<file path="src/rtl/usb_phy_tx.sv">
// Full-speed USB transmit serializer: SYNC, LSB-first data, bit stuffing, NRZI,
// abort and EOP, fed from the link byte handshake through a one-byte holding register.
module usb_phy_tx #(
  parameter int CLK_PER_BIT = 4
) (
  input  logic       clk,
  input  logic       rst,
  input  logic       tx_lp_sop,
  input  logic       tx_lp_eop,
  input  logic       tx_lp_valid,
  input  logic [7:0] tx_lp_data,
  input  logic       tx_lp_cancle,
  output logic       tx_lp_ready,
  output logic       dp,
  output logic       dm,
  output logic       tx_oe,
  output logic       tx_underrun
);
  localparam int CW = $clog2(CLK_PER_BIT);
  localparam logic [CW-1:0] BIT_LAST = CW'(CLK_PER_BIT - 1);

  typedef enum logic [2:0] {S_IDLE, S_SYNC, S_DATA, S_ABORT, S_EOP} state_t;

  state_t        state_q, state_d;
  logic [CW-1:0] bit_cnt_q, bit_cnt_d;
  logic [2:0]    idx_q, idx_d;
  logic [2:0]    ones_q, ones_d;
  logic [7:0]    shift_q, shift_d;
  logic [7:0]    hold_q, hold_d;
  logic          shift_eop_q, shift_eop_d;
  logic          hold_eop_q, hold_eop_d;
  logic          hold_full_q, hold_full_d;
  logic          cancel_q, cancel_d;
  logic          level_q, level_d;
  logic          dp_q, dp_d, dm_q, dm_d;
  logic          oe_q, oe_d, urun_q, urun_d, ready_q, ready_d;

  logic          boundary, accept, store, load, flush, emit, emit_bit, se0;
  logic [2:0]    idx_nxt;

  always_comb begin
    state_d     = state_q;
    bit_cnt_d   = '0;
    idx_d       = idx_q;
    ones_d      = ones_q;
    shift_d     = shift_q;
    shift_eop_d = shift_eop_q;
    hold_d      = hold_q;
    hold_eop_d  = hold_eop_q;
    hold_full_d = hold_full_q;
    cancel_d    = cancel_q;
    level_d     = level_q;
    dp_d        = dp_q;
    dm_d        = dm_q;
    oe_d        = oe_q;
    urun_d      = 1'b0;
    boundary    = (bit_cnt_q == BIT_LAST);
    accept      = tx_lp_valid && ready_q;
    store       = accept;
    load        = 1'b0;
    flush       = 1'b0;
    emit        = 1'b0;
    emit_bit    = 1'b1;
    se0         = 1'b0;
    idx_nxt     = idx_q + 3'd1;

    if (state_q != S_IDLE) begin
      bit_cnt_d = boundary ? '0 : bit_cnt_q + CW'(1);
    end

    case (state_q)
      S_IDLE: begin
        level_d  = 1'b1;
        cancel_d = 1'b0;
        if (tx_lp_cancle) begin
          flush = 1'b1;
          store = 1'b0;
        end else if (accept && tx_lp_sop) begin
          state_d  = S_SYNC;
          idx_d    = '0;
          oe_d     = 1'b1;
          emit     = 1'b1;
          emit_bit = 1'b0;
        end else begin
          store = 1'b0;
        end
      end
      S_SYNC, S_DATA: begin
        if (tx_lp_cancle) cancel_d = 1'b1;
        if (boundary) begin
          // A pending stuff bit is sent before the byte boundary is handled.
          if (cancel_q || tx_lp_cancle) begin
            state_d  = S_ABORT;
            idx_d    = '0;
            flush    = 1'b1;
            cancel_d = 1'b0;
            emit     = 1'b1;
          end else if (state_q == S_SYNC && idx_q != 3'd7) begin
            idx_d    = idx_nxt;
            emit     = 1'b1;
            emit_bit = (idx_q == 3'd6);
          end else if (state_q == S_DATA && ones_q == 3'd6) begin
            emit     = 1'b1;
            emit_bit = 1'b0;
          end else if (state_q == S_DATA && idx_q != 3'd7) begin
            idx_d    = idx_nxt;
            emit     = 1'b1;
            emit_bit = shift_q[idx_nxt];
          end else if (state_q == S_DATA && shift_eop_q) begin
            state_d = S_EOP;
            idx_d   = '0;
            se0     = 1'b1;
          end else if (hold_full_q) begin
            state_d  = S_DATA;
            load     = 1'b1;
            idx_d    = '0;
            emit     = 1'b1;
            emit_bit = hold_q[0];
          end else begin
            urun_d   = 1'b1;
            state_d  = S_ABORT;
            idx_d    = '0;
            flush    = 1'b1;
            cancel_d = 1'b0;
            emit     = 1'b1;
          end
        end
      end
      S_ABORT: begin
        if (boundary) begin
          if (idx_q == 3'd6) begin
            state_d = S_EOP;
            idx_d   = '0;
            se0     = 1'b1;
          end else begin
            idx_d = idx_nxt;
            emit  = 1'b1;
          end
        end
      end
      S_EOP: begin
        if (boundary) begin
          if (idx_q == 3'd0) begin
            idx_d = idx_nxt;
          end else if (idx_q == 3'd1) begin
            idx_d   = idx_nxt;
            level_d = 1'b1;
            dp_d    = 1'b1;
            dm_d    = 1'b0;
          end else begin
            state_d = S_IDLE;
            oe_d    = 1'b0;
            level_d = 1'b1;
          end
        end
      end
      default: state_d = S_IDLE;
    endcase

    // NRZI: a zero toggles the line; the ones run only counts outside ABORT.
    if (emit) begin
      if (!emit_bit) level_d = !level_d;
      dp_d = level_d;
      dm_d = !level_d;
      if (state_d != S_ABORT) ones_d = emit_bit ? ones_q + 3'd1 : 3'd0;
    end
    if (se0) begin
      dp_d = 1'b0;
      dm_d = 1'b0;
    end
    if (load) begin
      shift_d     = hold_q;
      shift_eop_d = hold_eop_q;
      hold_full_d = 1'b0;
    end
    if (store) begin
      hold_d      = tx_lp_data;
      hold_eop_d  = tx_lp_eop;
      hold_full_d = 1'b1;
    end
    if (flush) hold_full_d = 1'b0;

    ready_d = !hold_full_d && (state_d != S_ABORT) && (state_d != S_EOP);
  end

  always_ff @(posedge clk or posedge rst) begin
    if (rst) begin
      state_q     <= S_IDLE;
      bit_cnt_q   <= '0;
      idx_q       <= '0;
      ones_q      <= '0;
      shift_q     <= '0;
      shift_eop_q <= 1'b0;
      hold_q      <= '0;
      hold_eop_q  <= 1'b0;
      hold_full_q <= 1'b0;
      cancel_q    <= 1'b0;
      level_q     <= 1'b1;
      dp_q        <= 1'b1;
      dm_q        <= 1'b0;
      oe_q        <= 1'b0;
      urun_q      <= 1'b0;
      ready_q     <= 1'b0;
    end else begin
      state_q     <= state_d;
      bit_cnt_q   <= bit_cnt_d;
      idx_q       <= idx_d;
      ones_q      <= ones_d;
      shift_q     <= shift_d;
      shift_eop_q <= shift_eop_d;
      hold_q      <= hold_d;
      hold_eop_q  <= hold_eop_d;
      hold_full_q <= hold_full_d;
      cancel_q    <= cancel_d;
      level_q     <= level_d;
      dp_q        <= dp_d;
      dm_q        <= dm_d;
      oe_q        <= oe_d;
      urun_q      <= urun_d;
      ready_q     <= ready_d;
    end
  end

  assign tx_lp_ready = ready_q;
  assign dp          = dp_q;
  assign dm          = dm_q;
  assign tx_oe       = oe_q;
  assign tx_underrun = urun_q;
endmodule

</file>
<file path="config.mk">
export PLATFORM = asap7
export DESIGN_NAME = usb_phy_tx
export DESIGN_NICKNAME = d
export VERILOG_FILES = /design/src/rtl/usb_phy_tx.sv
export SDC_FILE = /design/constraint.sdc
export NUM_CORES = 1
export LEC_CHECK = 0
export BUFFER_PORTS_ARGS = -buffer_cell BUFx2_ASAP7_75t_R
export CAP_MARGIN = 10
export CORE_MARGIN = 1.2
export CORE_UTILIZATION = 38
export CORNER = BC
export CTS_BUF_LIST = BUFx16f_ASAP7_75t_R
export DETAILED_ROUTE_END_ITERATION = 6
export GPL_ROUTABILITY_DRIVEN = 0
export GPL_TIMING_DRIVEN = 0
export HOLD_SLACK_MARGIN = 12.0
export PLACE_DENSITY = 0.58
export RECOVER_POWER = 50
export SYNTH_ARGS = -nofsm -noshare
export SYNTH_HDL_FRONTEND = slang
export SYNTH_SLANG_ARGS = --single-unit
</file>
<file path="constraint.sdc">
# times in ps, capacitances in fF
create_clock -name clk -period 590 [get_ports clk]
set_input_delay 29.5 -clock clk [delete_from_list [all_inputs] [get_ports clk]]
set_output_delay 29.5 -clock clk [all_outputs]
set_load 1 [all_outputs]
</file>
==> results of run 1 <==
metrics by stage:
stage | hold WS, ps | setup slack, ps | area (µm²) | util [%]
2_1_floorplan | 32.9 | 359 | 33.7 | -
3_3_place_gp | 38.4 | 342 | 36.9 | 45.4
3_5_place_dp | 38.7 | 342 | 36.9 | 45.4
4_1_cts | 18.2 | 340 | 39.2 | 48.3
5_1_grt | 19.5 | 332 | 39.2 | 48.3
6_report | 19.3 | 339 | 39.2 | 48.3
cells in the mapped netlist (3+ instances only):
library cell and n:
AND2x2 11, NAND2x1 27, NOR2x1 6, AND3x1 12, BUFx2 4, AO21x1 14, AND4x1 7, DFFASRHQNx1 36
OA211x2 4, OR2x2 9, BUFx3 3, AOI211x1 3, AOI21x1 13, OR3x1 10, OA21x2 26, INVx1 22
timing repair:
| action | 4_1_cts | 5_1_grt |
|---|---|---|
| endpoints found under the setup margin | 0 | 0 |
| setup buffers | 0 | 0 |
| hold buffers | 9 | 0 |
| gates resized for setup | 0 | 0 |
| endpoints found under the hold margin | 9 | 0 |
final cells by class:
type                       count  area [µm²]
multi-input combinational    161        16.6
clock buffer                   5        1.60
inverter                      22       0.962
buffer                         9       0.846
sequential                    36        13.6
clock inverter                 2       0.102
timing repair buffer          27        1.97
tie                           36        1.57
tap                           66        1.92
fill                         432        42.1
per-layer routing:
metal / global-route usage (%) / vias up / wire [µm]
M1: - / 888 / -
M2: 12.9 / 1232 / 248
M3: 10.3 / 69 / 280
M4: 1.71 / 12 / 31
M5: 1.52 / 0 / 12
M6: 0 / 0 / 0
M7: 0 / - / 0
registers in the layout, summed over array words and instances (netlist names), 2 cells and up:
name       flops
idx_q          3
shift_q        7
ones_q         3
hold_q         8
state_q        3
bit_cnt_q      2
final timing paths:
path                                    from          end  cells after the start
worst min-delay path            tx_lp_cancle  hold_full_q                      2
worst max-delay path              state_q[1]    ones_q[2]                      7
min in group asynchronous                rst    ones_q[1]                      2
worst min register to register            dm           dm                      1
worst max register to register    state_q[1]    ones_q[2]                      7
max in group asynchronous                rst      level_q                      2
power by group:
part,internal (W),leakage (nW),switching (W)
clock,0.0000778,1.68,0.0000375
combinational,0.000128,15.0,0.000134
sequential,0.000147,4.26,0.0000331
total,0.000353,20.9,0.000205
cells by family after synthesis:
family | synth area share, %
flops | 42.5
other cells | 0.136
compound gates | 24.5
simple gates | 25.9
xor+xnor | 0.999
buf+inv | 5.63
fa+ha+maj | 0.409
==> results.md, run 1 <==
- CTS tree: done
- Via count: 2201
- Status: complete, no violations
- Worst VDD drop: 2.96 mV
- Most frequent cells in the layout: DFFASRHQNx1 (36), TIEHIx1 (36), BUFx2 (31)
- Startpoint types: flop
- Core Box Area: 81.3 µm²
- Drt initial violations: 44
- Post-synthesis register bit count: 36
- RSZ-0062 raised after global routing: false
- Final worst path period share: 42.6%
- CP bufs+invs: 1
- DIE AREA: 134 µm²
- IO buf count: 18
- CP Cell Sequence: BUFx3, AND3x1, AND2x2, AOI21x1, AOI211x1, AND3x1, OA21x2
- Final Max Slew Viols: 0
- Max transition margin: 29.9%
- Fin cells: 364
- Largest net degree at the start of global routing: 37
- CP Capture Type: flop
- Min Tclk post-route: 251 ps
- I/O pin count: 19
- Overall Power: 0.000558 W
- FFs w/ async S/R, synth: 100%
- Synthesized area: 32.1 µm²
- P per Cell Area: 14200 mW/mm²
- CP max stage cell: DFFASRHQNx1
- Layout area overhead: 22.2%
- Dpl cells: 348
- Drt pass-1 iters: 4
- Synth area leaders: DFFASRHQNx1 (42%), OA21x2 (8.3%), NAND2x1 (7.4%)
- Lkg Pwr: 20.9 nW
- Post-route ant nets: 0
- Cells after Synth: 229
- H-tree Lvls: 2
- # nets final: 312
- Reg2Reg Setup Slack: 339 ps
- Row Count: 33
- # diodes: 0
- Cell variety after synth: 34
- Die H: 11.6 µm
- Fmax: 3980 MHz
- Final hold violations: 0
- CTS Root Cell: BUFx16f
- TritonCTS Buffers: 5
- Yosys warnings: 1
- Syn Area/Cell: 0.140 µm²
- Clock sink total: 36
- Routed WL: 573 µm
- Die Wd: 11.6 µm
- Grt ovf: 0
- CP arrival: 269 ps
- Cell taking the most area after synthesis: DFFASRHQNx1
- Critical path peak fanout: 10
- Yosys top cell area share: 42.5%
- CP most frequent cell: AND3x1
- DP HPWL: 440 µm
- Wire per inst: 1.57 µm
- Clock Skew: 1.93 ps
- Critical path required time: 607 ps
- Drt via density: 6.05
- Max cap viols: 0
- Register area share after synthesis: 42.5%
- Setup CP Type: flop to flop
- Tightest Pin Transition: 224 ps
- Initial Utilization: 39.5%
- Drt drc: 0
- Top FF cell, synth: DFFASRHQNx1
- Worst skew pair latency: 32 ps
- Hold Crit Class: input pin to flop
- Share of cells above drive strength 1: 33.9%
- Number of global-route vias before repair: 1957
- Endpoints failing setup: 0
- CP delay by family, top: simple AND/OR/NAND/NOR gates
- Max stage delay on crit path: 60 ps
- Total Routing Usage GR: 5.40%
- Clock-pin slew on the worst setup and hold paths: 8 ps
- First-pass GRT wire length: 942 µm
- Fin Setup TNS: 0 ps
- Maximum buffer depth of the clock tree: 2
Note: power is estimated with default switching activity, not from simulation.
==> run 2, diff against run 1 <==
==> constraint.sdc (replaced) <==
# times in ps, capacitances in fF
create_clock -name clk -period 260 [get_ports clk]
set_input_delay 13 -clock clk [delete_from_list [all_inputs] [get_ports clk]]
set_output_delay 13 -clock clk [all_outputs]
set_load 1 [all_outputs]
==> results.md, run 2 (synthesized netlist as in run 1, its figures left out) <==
- Drt via density: 5.97 (-1.3%)
- Largest net degree at the start of global routing: 37 (unchanged)
- Setup ws final: 8.43 ps (-330 ps)
- Max cap viols: 0 (unchanged)
- P per Cell Area: 31700 mW/mm² (+120%)
- Core Box Area: 81.3 µm² (unchanged)
- Sw power: 0.000466 W (+130%)
- Drt drc: 0 (unchanged)
- Worst-case reg-to-reg path depth: 7 (unchanged)
- Most frequent cells in the layout: BUFx2 (41), DFFASRHQNx1 (36), TIEHIx1 (36)
- Drt initial violations: 61 (+39%)
- Max transition margin: 30.0% (+0.14 points)
- Wire per inst: 1.57 µm (-0.47%)
- Final worst path period share: 96.8% (+54 points)
- Routed WL: 586 µm (+2.3%)
- Crit path depth: 7 (unchanged)
- Endpoints failing setup: 0 (unchanged)
- CTS Root Cell: BUFx16f
- # nets final: 322 (+3.2%)
- Fin Setup TNS: 0 ps (unchanged)
- Maximum buffer depth of the clock tree: 2 (unchanged)
- Register area: 13.6 µm² (unchanged)
- Area of the multi-input gates: 16.6 µm² (unchanged)
- Die H: 11.6 µm (unchanged)
- DP HPWL: 440 µm (unchanged)
- CP most frequent cell: AND3x1
- Hold Crit Start: tx_lp_cancle
- Clock Skew: 1.86 ps (-0.0683 ps)
- Status: complete, no violations
- Final hold violations: 0 (unchanged)
- Hold Crit Class: input pin to flop
- I/O pin count: 19 (unchanged)
- Place WS: 12.2 ps (-330 ps)
- Sw frac: 36.7% (about the same)
- Worst skew pair latency: 32 ps (about the same)
- Row Count: 33 (unchanged)
- Min Tclk post-route: 252 ps (+0.233 ps)
- Post-route ant nets: 0 (unchanged)
- Final Max Slew Viols: 0 (unchanged)
- Drt pass-1 iters: 4 (unchanged)
- Total Routing Usage GR: 5.52% (+0.12 points)
- CP Capture Type: flop
- Most flops, register: hold_q
- Logic pwr share: 47.1% (about the same)
- Startpoint types: flop
- CP delay by family, top: simple AND/OR/NAND/NOR gates
- Hold Path Depth: 3 (+1)
- Max stage delay on crit path: 61 ps (about the same)
- CP max stage cell: DFFASRHQNx1
- Critical path peak fanout: 10 (unchanged)
- Critical path required time: 277 ps (-330 ps)
- Grt ovf: 0 (unchanged)
- CTS tree: done
- Tightest Pin Transition: 224 ps (-0.438 ps)
- Reg2Reg Setup Slack: 8 ps (-330 ps)
- Layout area overhead: 24.5%
- # diodes: 0 (unchanged)
- Final Util: 49.2% (+0.90 points)
- Number of global-route vias before repair: 2030 (+3.7%)
- Clock-pin slew on the worst setup and hold paths: 8 ps (about the same)
- Via count: 2232 (+1.4%)
- Internal power: 0.000803 W (+130%)
- CP Cell Sequence: BUFx3, AND3x1, AND2x2, AOI21x1, AOI211x1, AND3x1, OA21x2
- CP bufs+invs: 1 (unchanged)
- Share of cells above drive strength 1: 36.0% (+2.1 points)
- Lkg Pwr: 21.4 nW (+2.1%)
- Worst VDD drop: 6.68 mV (+130%)
- Fmax: 3970 MHz (about the same)
- Placed cell areas: 36.9 µm² (unchanged)
- H-tree Lvls: 2 (unchanged)
- Initial Utilization: 39.5% (unchanged)
- Worst reg2reg endpoint: ones_q[2]
- Clk pwr share: 20.6% (about the same)
- Overall Power: 0.00127 W (+130%)
- Post-Layout Inst Area: 40.0 µm² (+1.9%)
- IO buf count: 18 (unchanged)
- Hold Path Sink: hold_full_q
- Die Wd: 11.6 µm (unchanged)
- Clock sink total: 36 (unchanged)
- PostCTS Resize Cnt: 0 (unchanged)
- Biggest regs: hold_q (8), shift_q (7)
- DIE AREA: 134 µm² (unchanged)
- Fillers: 443 (+2.5%)
- TritonCTS Buffers: 5 (unchanged)
- Setup CP Type: flop to flop
- Most common cell after layout, fill and taps aside: BUFx2
- Number of flip-flops in the largest register: 8 (unchanged)
- CP arrival: 269 ps (about the same)
- Sequential Power Share: 32.3% (about the same)
- First-pass GRT wire length: 966 µm (+2.5%)
- RSZ-0062 raised after global routing: false
- Reg-to-reg startpoint: state_q[1]
run 2: cell types whose count changed in the layout (fill, tap and decap cells not counted), sizes merged:
cell	change
BUF	+10
run 2: layout make-up:
| class | instances | area share [%] |
|---|---|---|
| multi-input combinational | 161 | 41.6 |
| sequential | 36 | 34.1 |
| timing repair buffer | 37 | 6.75 |
| tap | 66 | 4.81 |
| clock buffer | 5 | 4.01 |
| tie | 36 | 3.94 |
| inverter | 22 | 2.41 |
| buffer | 9 | 2.12 |
| clock inverter | 2 | 0.255 |
run 2: tightest hold or removal path, cell delays in order:
cell and delay [ps]:
BUFx2 10, BUFx2 14, AOI221x1 18
run 2: how the worst max path moves through the flow:
| stage | startpoint | end | slack, ps |
|---|---|---|---|
| 5_1_grt | state_q[1] | ones_q[2] | 2 |
| 3_5_place_dp | state_q[1] | ones_q[2] | 12 |
| 4_1_cts | state_q[1] | ones_q[2] | 10 |
| 6_report | state_q[1] | ones_q[2] | 8 |
| 2_1_floorplan | state_q[1] | ones_q[2] | 29 |
| 3_3_place_gp | state_q[1] | ones_q[2] | 12 |
run 2: routing by layer:
metal | track usage (%) | wire (µm)
M3 | 10.8 | 290
M2 | 12.8 | 247
M5 | 1.52 | 13
M7 | 0 | 0
M4 | 1.88 | 34
M6 | 0 | 0
run 2: what timing repair did:
action / in CTS / in global routing
setup buffers: 0 / 0
endpoints found under the hold margin: 11 / 0
hold buffers: 19 / 0
run 2: power groups by stage:
| stage | Sequential, W | Clock (W) | Combinational, W |
|---|---|---|---|
| after CTS | 0.000411 | 0.000264 | 0.000598 |
| after global routing | 0.000416 | 0.000273 | 0.000627 |
| after detailed placement | 0.000414 | 0 | 0.000589 |
| final | 0.000410 | 0.000262 | 0.000598 |
| after global placement | 0.000413 | 0 | 0.000586 |
| after floorplan | 0.000405 | 0 | 0.000527 |
run 2: per-stage QoR:
stage	hold WS [ps]	std cells
detailed placement	29.4	348
global placement	29.3	348
floorplan	16.4	264
CTS	13.1	374
finish	14.2	374
global route	14.5	374
